File: config.mk
export PLATFORM = asap7
export DESIGN_NAME = rf_wport_arb_flat
export DESIGN_NICKNAME = d
export VERILOG_FILES = /design/src/rtl/rf_wport_arb_pkg.sv /design/src/rtl/rf_wport_arb_if.sv /design/src/rtl/rf_wport_arb_aux_wfifo.sv /design/src/rtl/rf_wport_arb.sv /design/src/flat_wrapper.sv
export SDC_FILE = /design/constraint.sdc
export NUM_CORES = 1
export LEC_CHECK = 0
export BUFFER_PORTS_ARGS = -buffer_cell BUFx2_ASAP7_75t_R
export CAP_MARGIN = 20
export CORE_ASPECT_RATIO = 0.7
export CORE_MARGIN = 0.5
export CORE_UTILIZATION = 59
export CORNER = BC
export CTS_BUF_LIST = BUFx16f_ASAP7_75t_R
export CTS_CLUSTER_DIAMETER = 50
export DETAILED_ROUTE_END_ITERATION = 16
export HOLD_SLACK_MARGIN = 3.0
export MAX_ROUTING_LAYER = M5
export PLACE_DENSITY_LB_ADDON = 0.3
export SLEW_MARGIN = 25
export SYNTH_ARGS = -nofsm -noshare
export SYNTH_HDL_FRONTEND = slang
export SYNTH_SLANG_ARGS = --single-unit
File: constraint.sdc
# times in ps, capacitances in fF
create_clock -name i_clk -period 260 [get_ports i_clk]
set_input_delay 26 -clock i_clk [delete_from_list [all_inputs] [get_ports i_clk]]
set_output_delay 26 -clock i_clk [all_outputs]
set_load 5 [all_outputs]
File: src/rtl/rf_wport_arb_pkg.sv
// rf_wport_arb_pkg: shared widths, zero-register constant and aux FIFO entry type
package rf_wport_arb_pkg;
   localparam int DATA_W = 32;
   localparam int ADDR_W = 5;
   localparam logic [ADDR_W-1:0] REG_ZERO = '0;
   typedef struct packed {
      logic              valid;
      logic              live;
      logic [ADDR_W-1:0] addr;
      logic [DATA_W-1:0] data;
   } entry_t;
endpackage

File: src/rtl/rf_wport_arb_if.sv
// rf_wport_arb_if: writeback, aux request, GRF write port and hazard lookup bundle
// master (requesters/hazard unit) drives wb_*, aux_valid/a/wd, q_a1/q_a2
// slave (arbiter) drives aux_ready, rf_we/a/wd, q_hit1/q_hit2, pend_cnt
interface rf_wport_arb_if #(parameter int DEPTH = 2);
   import rf_wport_arb_pkg::*;
   logic                     wb_we;
   logic [ADDR_W-1:0]        wb_a;
   logic [DATA_W-1:0]        wb_wd;
   logic                     aux_valid;
   logic [ADDR_W-1:0]        aux_a;
   logic [DATA_W-1:0]        aux_wd;
   logic                     aux_ready;
   logic                     rf_we;
   logic [ADDR_W-1:0]        rf_a;
   logic [DATA_W-1:0]        rf_wd;
   logic [ADDR_W-1:0]        q_a1;
   logic [ADDR_W-1:0]        q_a2;
   logic                     q_hit1;
   logic                     q_hit2;
   logic [$clog2(DEPTH):0]   pend_cnt;
   modport master (
      output wb_we, wb_a, wb_wd, aux_valid, aux_a, aux_wd, q_a1, q_a2,
      input  aux_ready, rf_we, rf_a, rf_wd, q_hit1, q_hit2, pend_cnt
   );
   modport slave (
      input  wb_we, wb_a, wb_wd, aux_valid, aux_a, aux_wd, q_a1, q_a2,
      output aux_ready, rf_we, rf_a, rf_wd, q_hit1, q_hit2, pend_cnt
   );
endinterface

File: src/rtl/rf_wport_arb_aux_wfifo.sv
// aux_wfifo: DEPTH-entry aux write buffer with kill-by-address and pending-write lookups
// i_clk/i_rst_n: clock, async active-low reset
// i_push/i_push_live/i_push_a/i_push_wd: enqueue at tail (caller guarantees not full)
// i_pop: retire head (caller guarantees head valid)
// i_kill/i_kill_a: clear live on every entry addressed i_kill_a
// i_q_a1/i_q_a2 -> o_hit1/o_hit2: live pending write to that register
// o_head: head entry, o_cnt: occupied entries including killed ones
module aux_wfifo
   import rf_wport_arb_pkg::*;
#(
   parameter int DEPTH = 2
) (
   input  logic                   i_clk,
   input  logic                   i_rst_n,
   input  logic                   i_push,
   input  logic                   i_push_live,
   input  logic [ADDR_W-1:0]      i_push_a,
   input  logic [DATA_W-1:0]      i_push_wd,
   input  logic                   i_pop,
   input  logic                   i_kill,
   input  logic [ADDR_W-1:0]      i_kill_a,
   input  logic [ADDR_W-1:0]      i_q_a1,
   input  logic [ADDR_W-1:0]      i_q_a2,
   output entry_t                 o_head,
   output logic [$clog2(DEPTH):0] o_cnt,
   output logic                   o_hit1,
   output logic                   o_hit2
);
   localparam int PTR_W = $clog2(DEPTH);
   localparam int CNT_W = PTR_W + 1;
   entry_t             r_q [DEPTH];
   logic [PTR_W-1:0]   r_rd;
   logic [PTR_W-1:0]   r_wr;
   logic [CNT_W-1:0]   r_cnt;
   always_ff @(posedge i_clk or negedge i_rst_n)
      if (!i_rst_n) begin
         for (int i = 0; i < DEPTH; i++) r_q[i] <= '0;
         r_rd  <= '0;
         r_wr  <= '0;
         r_cnt <= '0;
      end else begin
         // a push in the same edge overrides the kill; its live bit already accounts for it
         for (int i = 0; i < DEPTH; i++)
            if (i_kill && r_q[i].addr == i_kill_a) r_q[i].live <= 1'b0;
         if (i_pop) r_q[r_rd].valid <= 1'b0;
         if (i_push) r_q[r_wr] <= '{valid: 1'b1, live: i_push_live, addr: i_push_a, data: i_push_wd};
         r_rd  <= r_rd + PTR_W'(i_pop);
         r_wr  <= r_wr + PTR_W'(i_push);
         r_cnt <= r_cnt + CNT_W'(i_push) - CNT_W'(i_pop);
      end
   assign o_head = r_q[r_rd];
   assign o_cnt  = r_cnt;
   always_comb begin
      o_hit1 = 1'b0;
      o_hit2 = 1'b0;
      for (int i = 0; i < DEPTH; i++) begin
         o_hit1 = o_hit1 | (r_q[i].valid && r_q[i].live && r_q[i].addr == i_q_a1);
         o_hit2 = o_hit2 | (r_q[i].valid && r_q[i].live && r_q[i].addr == i_q_a2);
      end
      o_hit1 = o_hit1 && i_q_a1 != REG_ZERO;
      o_hit2 = o_hit2 && i_q_a2 != REG_ZERO;
   end
endmodule

File: src/rtl/rf_wport_arb.sv
// rf_wport_arb: GPR write-port arbiter, writeback first, buffered aux writes drain into idle cycles
// i_clk/i_rst_n: clock, async active-low reset
// io_bus (slave): wb_* writeback, aux_* request/ready, rf_* GRF write port,
//                 q_a*/q_hit* hazard lookups, pend_cnt buffered entries
module rf_wport_arb
   import rf_wport_arb_pkg::*;
#(
   parameter int DEPTH = 2
) (
   input  logic           i_clk,
   input  logic           i_rst_n,
   rf_wport_arb_if.slave  io_bus
);
   localparam int CNT_W = $clog2(DEPTH) + 1;
   entry_t             w_head;
   logic [CNT_W-1:0]   w_cnt;
   logic               w_busy;
   logic               w_pop;
   logic               w_head_wr;
   logic               w_push;
   logic               w_push_live;
   // writes to $0 never occupy the port
   assign w_busy      = io_bus.wb_we && io_bus.wb_a != REG_ZERO;
   // killed heads still consume a free slot so they cannot block the queue
   assign w_pop       = !w_busy && w_head.valid;
   assign w_head_wr   = w_pop && w_head.live;
   assign io_bus.aux_ready = w_cnt != CNT_W'(DEPTH);
   assign w_push      = io_bus.aux_valid && io_bus.aux_ready;
   // a same-cycle WB write to the same register is younger, so the aux entry is dead on arrival
   assign w_push_live = io_bus.aux_a != REG_ZERO && !(w_busy && io_bus.wb_a == io_bus.aux_a);
   assign io_bus.rf_we    = w_busy || w_head_wr;
   assign io_bus.rf_a     = w_busy ? io_bus.wb_a  : w_head_wr ? w_head.addr : REG_ZERO;
   assign io_bus.rf_wd    = w_busy ? io_bus.wb_wd : w_head_wr ? w_head.data : '0;
   assign io_bus.pend_cnt = w_cnt;
   aux_wfifo #(.DEPTH(DEPTH)) u_fifo (
      .i_clk       (i_clk),
      .i_rst_n     (i_rst_n),
      .i_push      (w_push),
      .i_push_live (w_push_live),
      .i_push_a    (io_bus.aux_a),
      .i_push_wd   (io_bus.aux_wd),
      .i_pop       (w_pop),
      .i_kill      (w_busy),
      .i_kill_a    (io_bus.wb_a),
      .i_q_a1      (io_bus.q_a1),
      .i_q_a2      (io_bus.q_a2),
      .o_head      (w_head),
      .o_cnt       (w_cnt),
      .o_hit1      (io_bus.q_hit1),
      .o_hit2      (io_bus.q_hit2)
   );
endmodule

File: src/flat_wrapper.sv
// flat-port wrapper written by rule: the top's interface ports become plain ports
module rf_wport_arb_flat import rf_wport_arb_pkg::*;
#(
   parameter int DEPTH = 2
)
  (i_clk, i_rst_n, io_bus_wb_we, io_bus_wb_a, io_bus_wb_wd, io_bus_aux_valid, io_bus_aux_a, io_bus_aux_wd, io_bus_q_a1, io_bus_q_a2, io_bus_aux_ready, io_bus_rf_we, io_bus_rf_a, io_bus_rf_wd, io_bus_q_hit1, io_bus_q_hit2, io_bus_pend_cnt);
  rf_wport_arb_if #(.DEPTH(DEPTH)) io_bus_i ();
  input  logic i_clk;
  input  logic i_rst_n;
  input wire logic [$bits(io_bus_i.wb_we)-1:0] io_bus_wb_we;
  input wire logic [$bits(io_bus_i.wb_a)-1:0] io_bus_wb_a;
  input wire logic [$bits(io_bus_i.wb_wd)-1:0] io_bus_wb_wd;
  input wire logic [$bits(io_bus_i.aux_valid)-1:0] io_bus_aux_valid;
  input wire logic [$bits(io_bus_i.aux_a)-1:0] io_bus_aux_a;
  input wire logic [$bits(io_bus_i.aux_wd)-1:0] io_bus_aux_wd;
  input wire logic [$bits(io_bus_i.q_a1)-1:0] io_bus_q_a1;
  input wire logic [$bits(io_bus_i.q_a2)-1:0] io_bus_q_a2;
  output wire logic [$bits(io_bus_i.aux_ready)-1:0] io_bus_aux_ready;
  output wire logic [$bits(io_bus_i.rf_we)-1:0] io_bus_rf_we;
  output wire logic [$bits(io_bus_i.rf_a)-1:0] io_bus_rf_a;
  output wire logic [$bits(io_bus_i.rf_wd)-1:0] io_bus_rf_wd;
  output wire logic [$bits(io_bus_i.q_hit1)-1:0] io_bus_q_hit1;
  output wire logic [$bits(io_bus_i.q_hit2)-1:0] io_bus_q_hit2;
  output wire logic [$bits(io_bus_i.pend_cnt)-1:0] io_bus_pend_cnt;
  assign io_bus_i.wb_we = io_bus_wb_we;
  assign io_bus_i.wb_a = io_bus_wb_a;
  assign io_bus_i.wb_wd = io_bus_wb_wd;
  assign io_bus_i.aux_valid = io_bus_aux_valid;
  assign io_bus_i.aux_a = io_bus_aux_a;
  assign io_bus_i.aux_wd = io_bus_aux_wd;
  assign io_bus_i.q_a1 = io_bus_q_a1;
  assign io_bus_i.q_a2 = io_bus_q_a2;
  assign io_bus_aux_ready = io_bus_i.aux_ready;
  assign io_bus_rf_we = io_bus_i.rf_we;
  assign io_bus_rf_a = io_bus_i.rf_a;
  assign io_bus_rf_wd = io_bus_i.rf_wd;
  assign io_bus_q_hit1 = io_bus_i.q_hit1;
  assign io_bus_q_hit2 = io_bus_i.q_hit2;
  assign io_bus_pend_cnt = io_bus_i.pend_cnt;
  rf_wport_arb #(.DEPTH(DEPTH)) u_core (.i_clk(i_clk), .i_rst_n(i_rst_n), .io_bus(io_bus_i));
endmodule
==> metrics.md <==
| Metric | Value |
|---|---|
| Fin Hold WS | 4.90 ps |
| Row count | 33 |
| Ys Warns | 1 |
| GRT Total Usage | 17.1% |
| Largest net degree at the start of global routing | 50 |
| Element type at the critical path start | flop |
| M3 WL | 711 µm |
| Worst EP arrival | 219 ps |
| Area contributors post-synth | DFFASRHQNx1 44%, NAND2x1 10%, AO21x1 9.6%, NOR2x1 8.9%, XOR2x2 6.4% |
| Setup Buffers After CTS | 0 |
| Clk sinks | 82 |
| Ys flop type | DFFASRHQNx1 |
| Number of global-route vias before repair | 5099 |
| Filler cells | 568 |
| Via density per instance | 7.05 |
| Layout area overhead | 26.6% |
| CP endpoint kind | output pin |
| Routed vias | 5460 |
| Critical-path maximum fanout | 23 |
| Final Net Count | 793 |
| First-pass GRT wire length | 2.37 mm |
| Max Fclk | 4.09 GHz |
| Max-slew violations | 0 |
| Top cell type's share of synthesized area | 44.3% |
| Clock skew | 5.62 ps |
| Max VDD drop | 8750 µV |
| Drt total wl | 1.50 mm |
| Status | finished clean |
| Layout cell share with drive strength beyond 1 | 37.4% |
| DRT Pass-1 Iters | 4 |
| Clock Path Buffers | 2 |
| Syn Inst Count | 477 |
| Area leader, netlist | DFFASRHQNx1 |
| WL M2 | 527 µm |
| H-tree levels | 3 |
| PD cells | 35000 nW/µm² |
| Final setup fails | 0 |
| RSZ-0062 raised after global routing | no |
| Core ar. | 115 µm² |
| Routed length per instance | 1.93 µm |
| N_diodes | 0 |
| IO buf count | 130 |
| Most frequent cell after synthesis | DFFASRHQNx1 |
| P_leak | 45.7 nW |
| Number of I/O pins | 131 |
| Min Clock Period, post-route | 245 ps |
| CTS tree | built |
| ANT nets after route | 0 |
| Hpwl dp | 1.09 mm |
| Hold WC Path Type | input pin to flop |
| FF+latch count, synth | 82 |
| Max Cap Viol | 0 |
| Fin crit share | 94.1% |
| Measured slew at the worst slew-check pin | 97.2 ps |
| DRC | 0 |
| Post-Synthesis Cell Area | 70.1 µm² |
| M4 Wirelength | 211 µm |
| Die height | 10.1 µm |
| DRT iter0 DRCs | 125 |
| Clk slew on worst S/H paths | 9 ps |
| Commonest cells in the netlist | 82 x DFFASRHQNx1, 80 x NAND2x1, 77 x AO21x1 |
| Hold Violations, Final | 0 |
| WS Path Type | flop to output pin |
| Clock Latency Late Sink | 39 ps |
| Slew headroom | 69.6% |
| Critical path data required time | 234 ps |
| Remaining global-route overflow | 0 |
| Clk root buf | BUFx16f |
| Netlist cell types | 29 |
| Post-synthesis sequential area ratio | 44.3% |
| Total CTS buffers | 9 |
| Initial Util | 60.7% |
| Syn avg cell area | 0.147 µm² |
| Total Power | 3.11 mW |
| Die Wd | 14.0 µm |
| Routability Congestion | 0.659 |
| Die area | 142 µm² |
| Setup total negative slack | 0 ps |
| Ys async rst share | 100% |
-- cell type report --
type | instances | area (µm²) | area share [%]
tap | 66 | 1.92 | 2.17
inverter | 10 | 0.481 | 0.542
timing repair buffer | 173 | 13.1 | 14.8
clock buffer | 9 | 2.89 | 3.25
sequential | 82 | 31.1 | 35.0
clock inverter | 6 | 0.335 | 0.378
multi-input combinational | 347 | 35.4 | 39.9
tie | 82 | 3.59 | 4.04
-- routing by layer --
layer	up-vias	part of all wire (%)	GRT usage, %
M1	2016	-	-
M2	2872	35	32.1
M3	489	48	25.4
M4	83	14	4.15
M5	0	2.9	3.08
M6	0	0	-
M7	-	0	-
-- placed cells by master (no fill, tap or decap), types with 2 or more instances in the layout --
master       Yosys  routed
OR2x2            4       4
BUFx16f          0       9
OA211x2          3       3
AND5x1           3       3
INVx2            0       4
AO32x2          20      20
XOR2x2          28      28
AND4x1           4       4
AND3x1           3       3
BUFx6f           4       5
NAND2x1         80      80
OR5x1            3       3
AO21x1          77      77
AO221x1          3       3
OAI21x1          4       4
XNOR2x2          8       8
INVx3            1       2
OA21x2          10      10
BUFx2           21     159
INVx1            9      10
NOR2x1          71      71
BUFx3           12       9
AO32x1          18      18
TIEHIx1          1      82
AND2x2           3       3
DFFASRHQNx1     82      82
-- stage by stage --
| stage | util [%] | cells | setup slack (ps) | instance area (µm²) |
|---|---|---|---|---|
| final | 76.9 | 775 | 15.5 | 88.8 |
| after global routing | 76.9 | 775 | 8.28 | 88.8 |
| after CTS | 76.1 | 762 | 17.3 | 87.8 |
| after detailed placement | 72.3 | 731 | 32.6 | 83.5 |
| after global placement | 72.3 | 731 | 33.1 | 83.5 |
| after floorplan | - | 558 | 66.2 | 73.7 |
-- cell families after synthesis --
kind of cell / share of synthesized area (%)
AOI/OAI and AO/OA: 20.3
xor gates and xnor gates: 8.23
buffers and inverters: 5.18
DFF: 44.3
other: 0.0624
and+or+nand+nor: 21.9
-- power breakdown --
part           internal, mW  leakage, nW  switching, mW  total (mW)
sequential            0.830         9.50          0.280        1.11
combinational         0.750         33.1          0.737        1.49
clock                 0.320         3.11          0.193       0.513
-- worst max-delay path, stage by stage (launching register included) --
cell and delay (ps):
DFFASRHQNx1 51, NOR2x1 22, NAND2x1 14, AOI21x1 12, BUFx3 27, AO32x2 30, BUFx2 20
-- state kept, by name (all words and copies together) (netlist names) --
signal               cells
u_core.u_fifo.o_cnt      2
u_core.u_fifo.r_q       78
u_core.u_fifo.r_rd       1
u_core.u_fifo.r_wr       1
-- final timing paths --
kind,startpoint,end,slack (ps),cells past startpoint
max,u_core.u_fifo.r_q[77],io_bus_rf_wd[7],15,6
min,io_bus_aux_wd[27],u_core.u_fifo.r_q[66],5,2
max reg2reg,u_core.u_fifo.r_rd,u_core.u_fifo.o_cnt[1],50,5
min reg2reg,u_core.u_fifo.r_q[1],u_core.u_fifo.r_q[1],50,2
max in group asynchronous,i_rst_n,u_core.u_fifo.r_q[74],185,3
min in group asynchronous,i_rst_n,u_core.u_fifo.r_q[14],7,2
-- timing repair --
action,in CTS,in global routing
gates resized for setup,0,0
hold endpoints to repair,46,24
hold buffers,16,13
No activity file was read; power rests on OpenSTA's default activity.
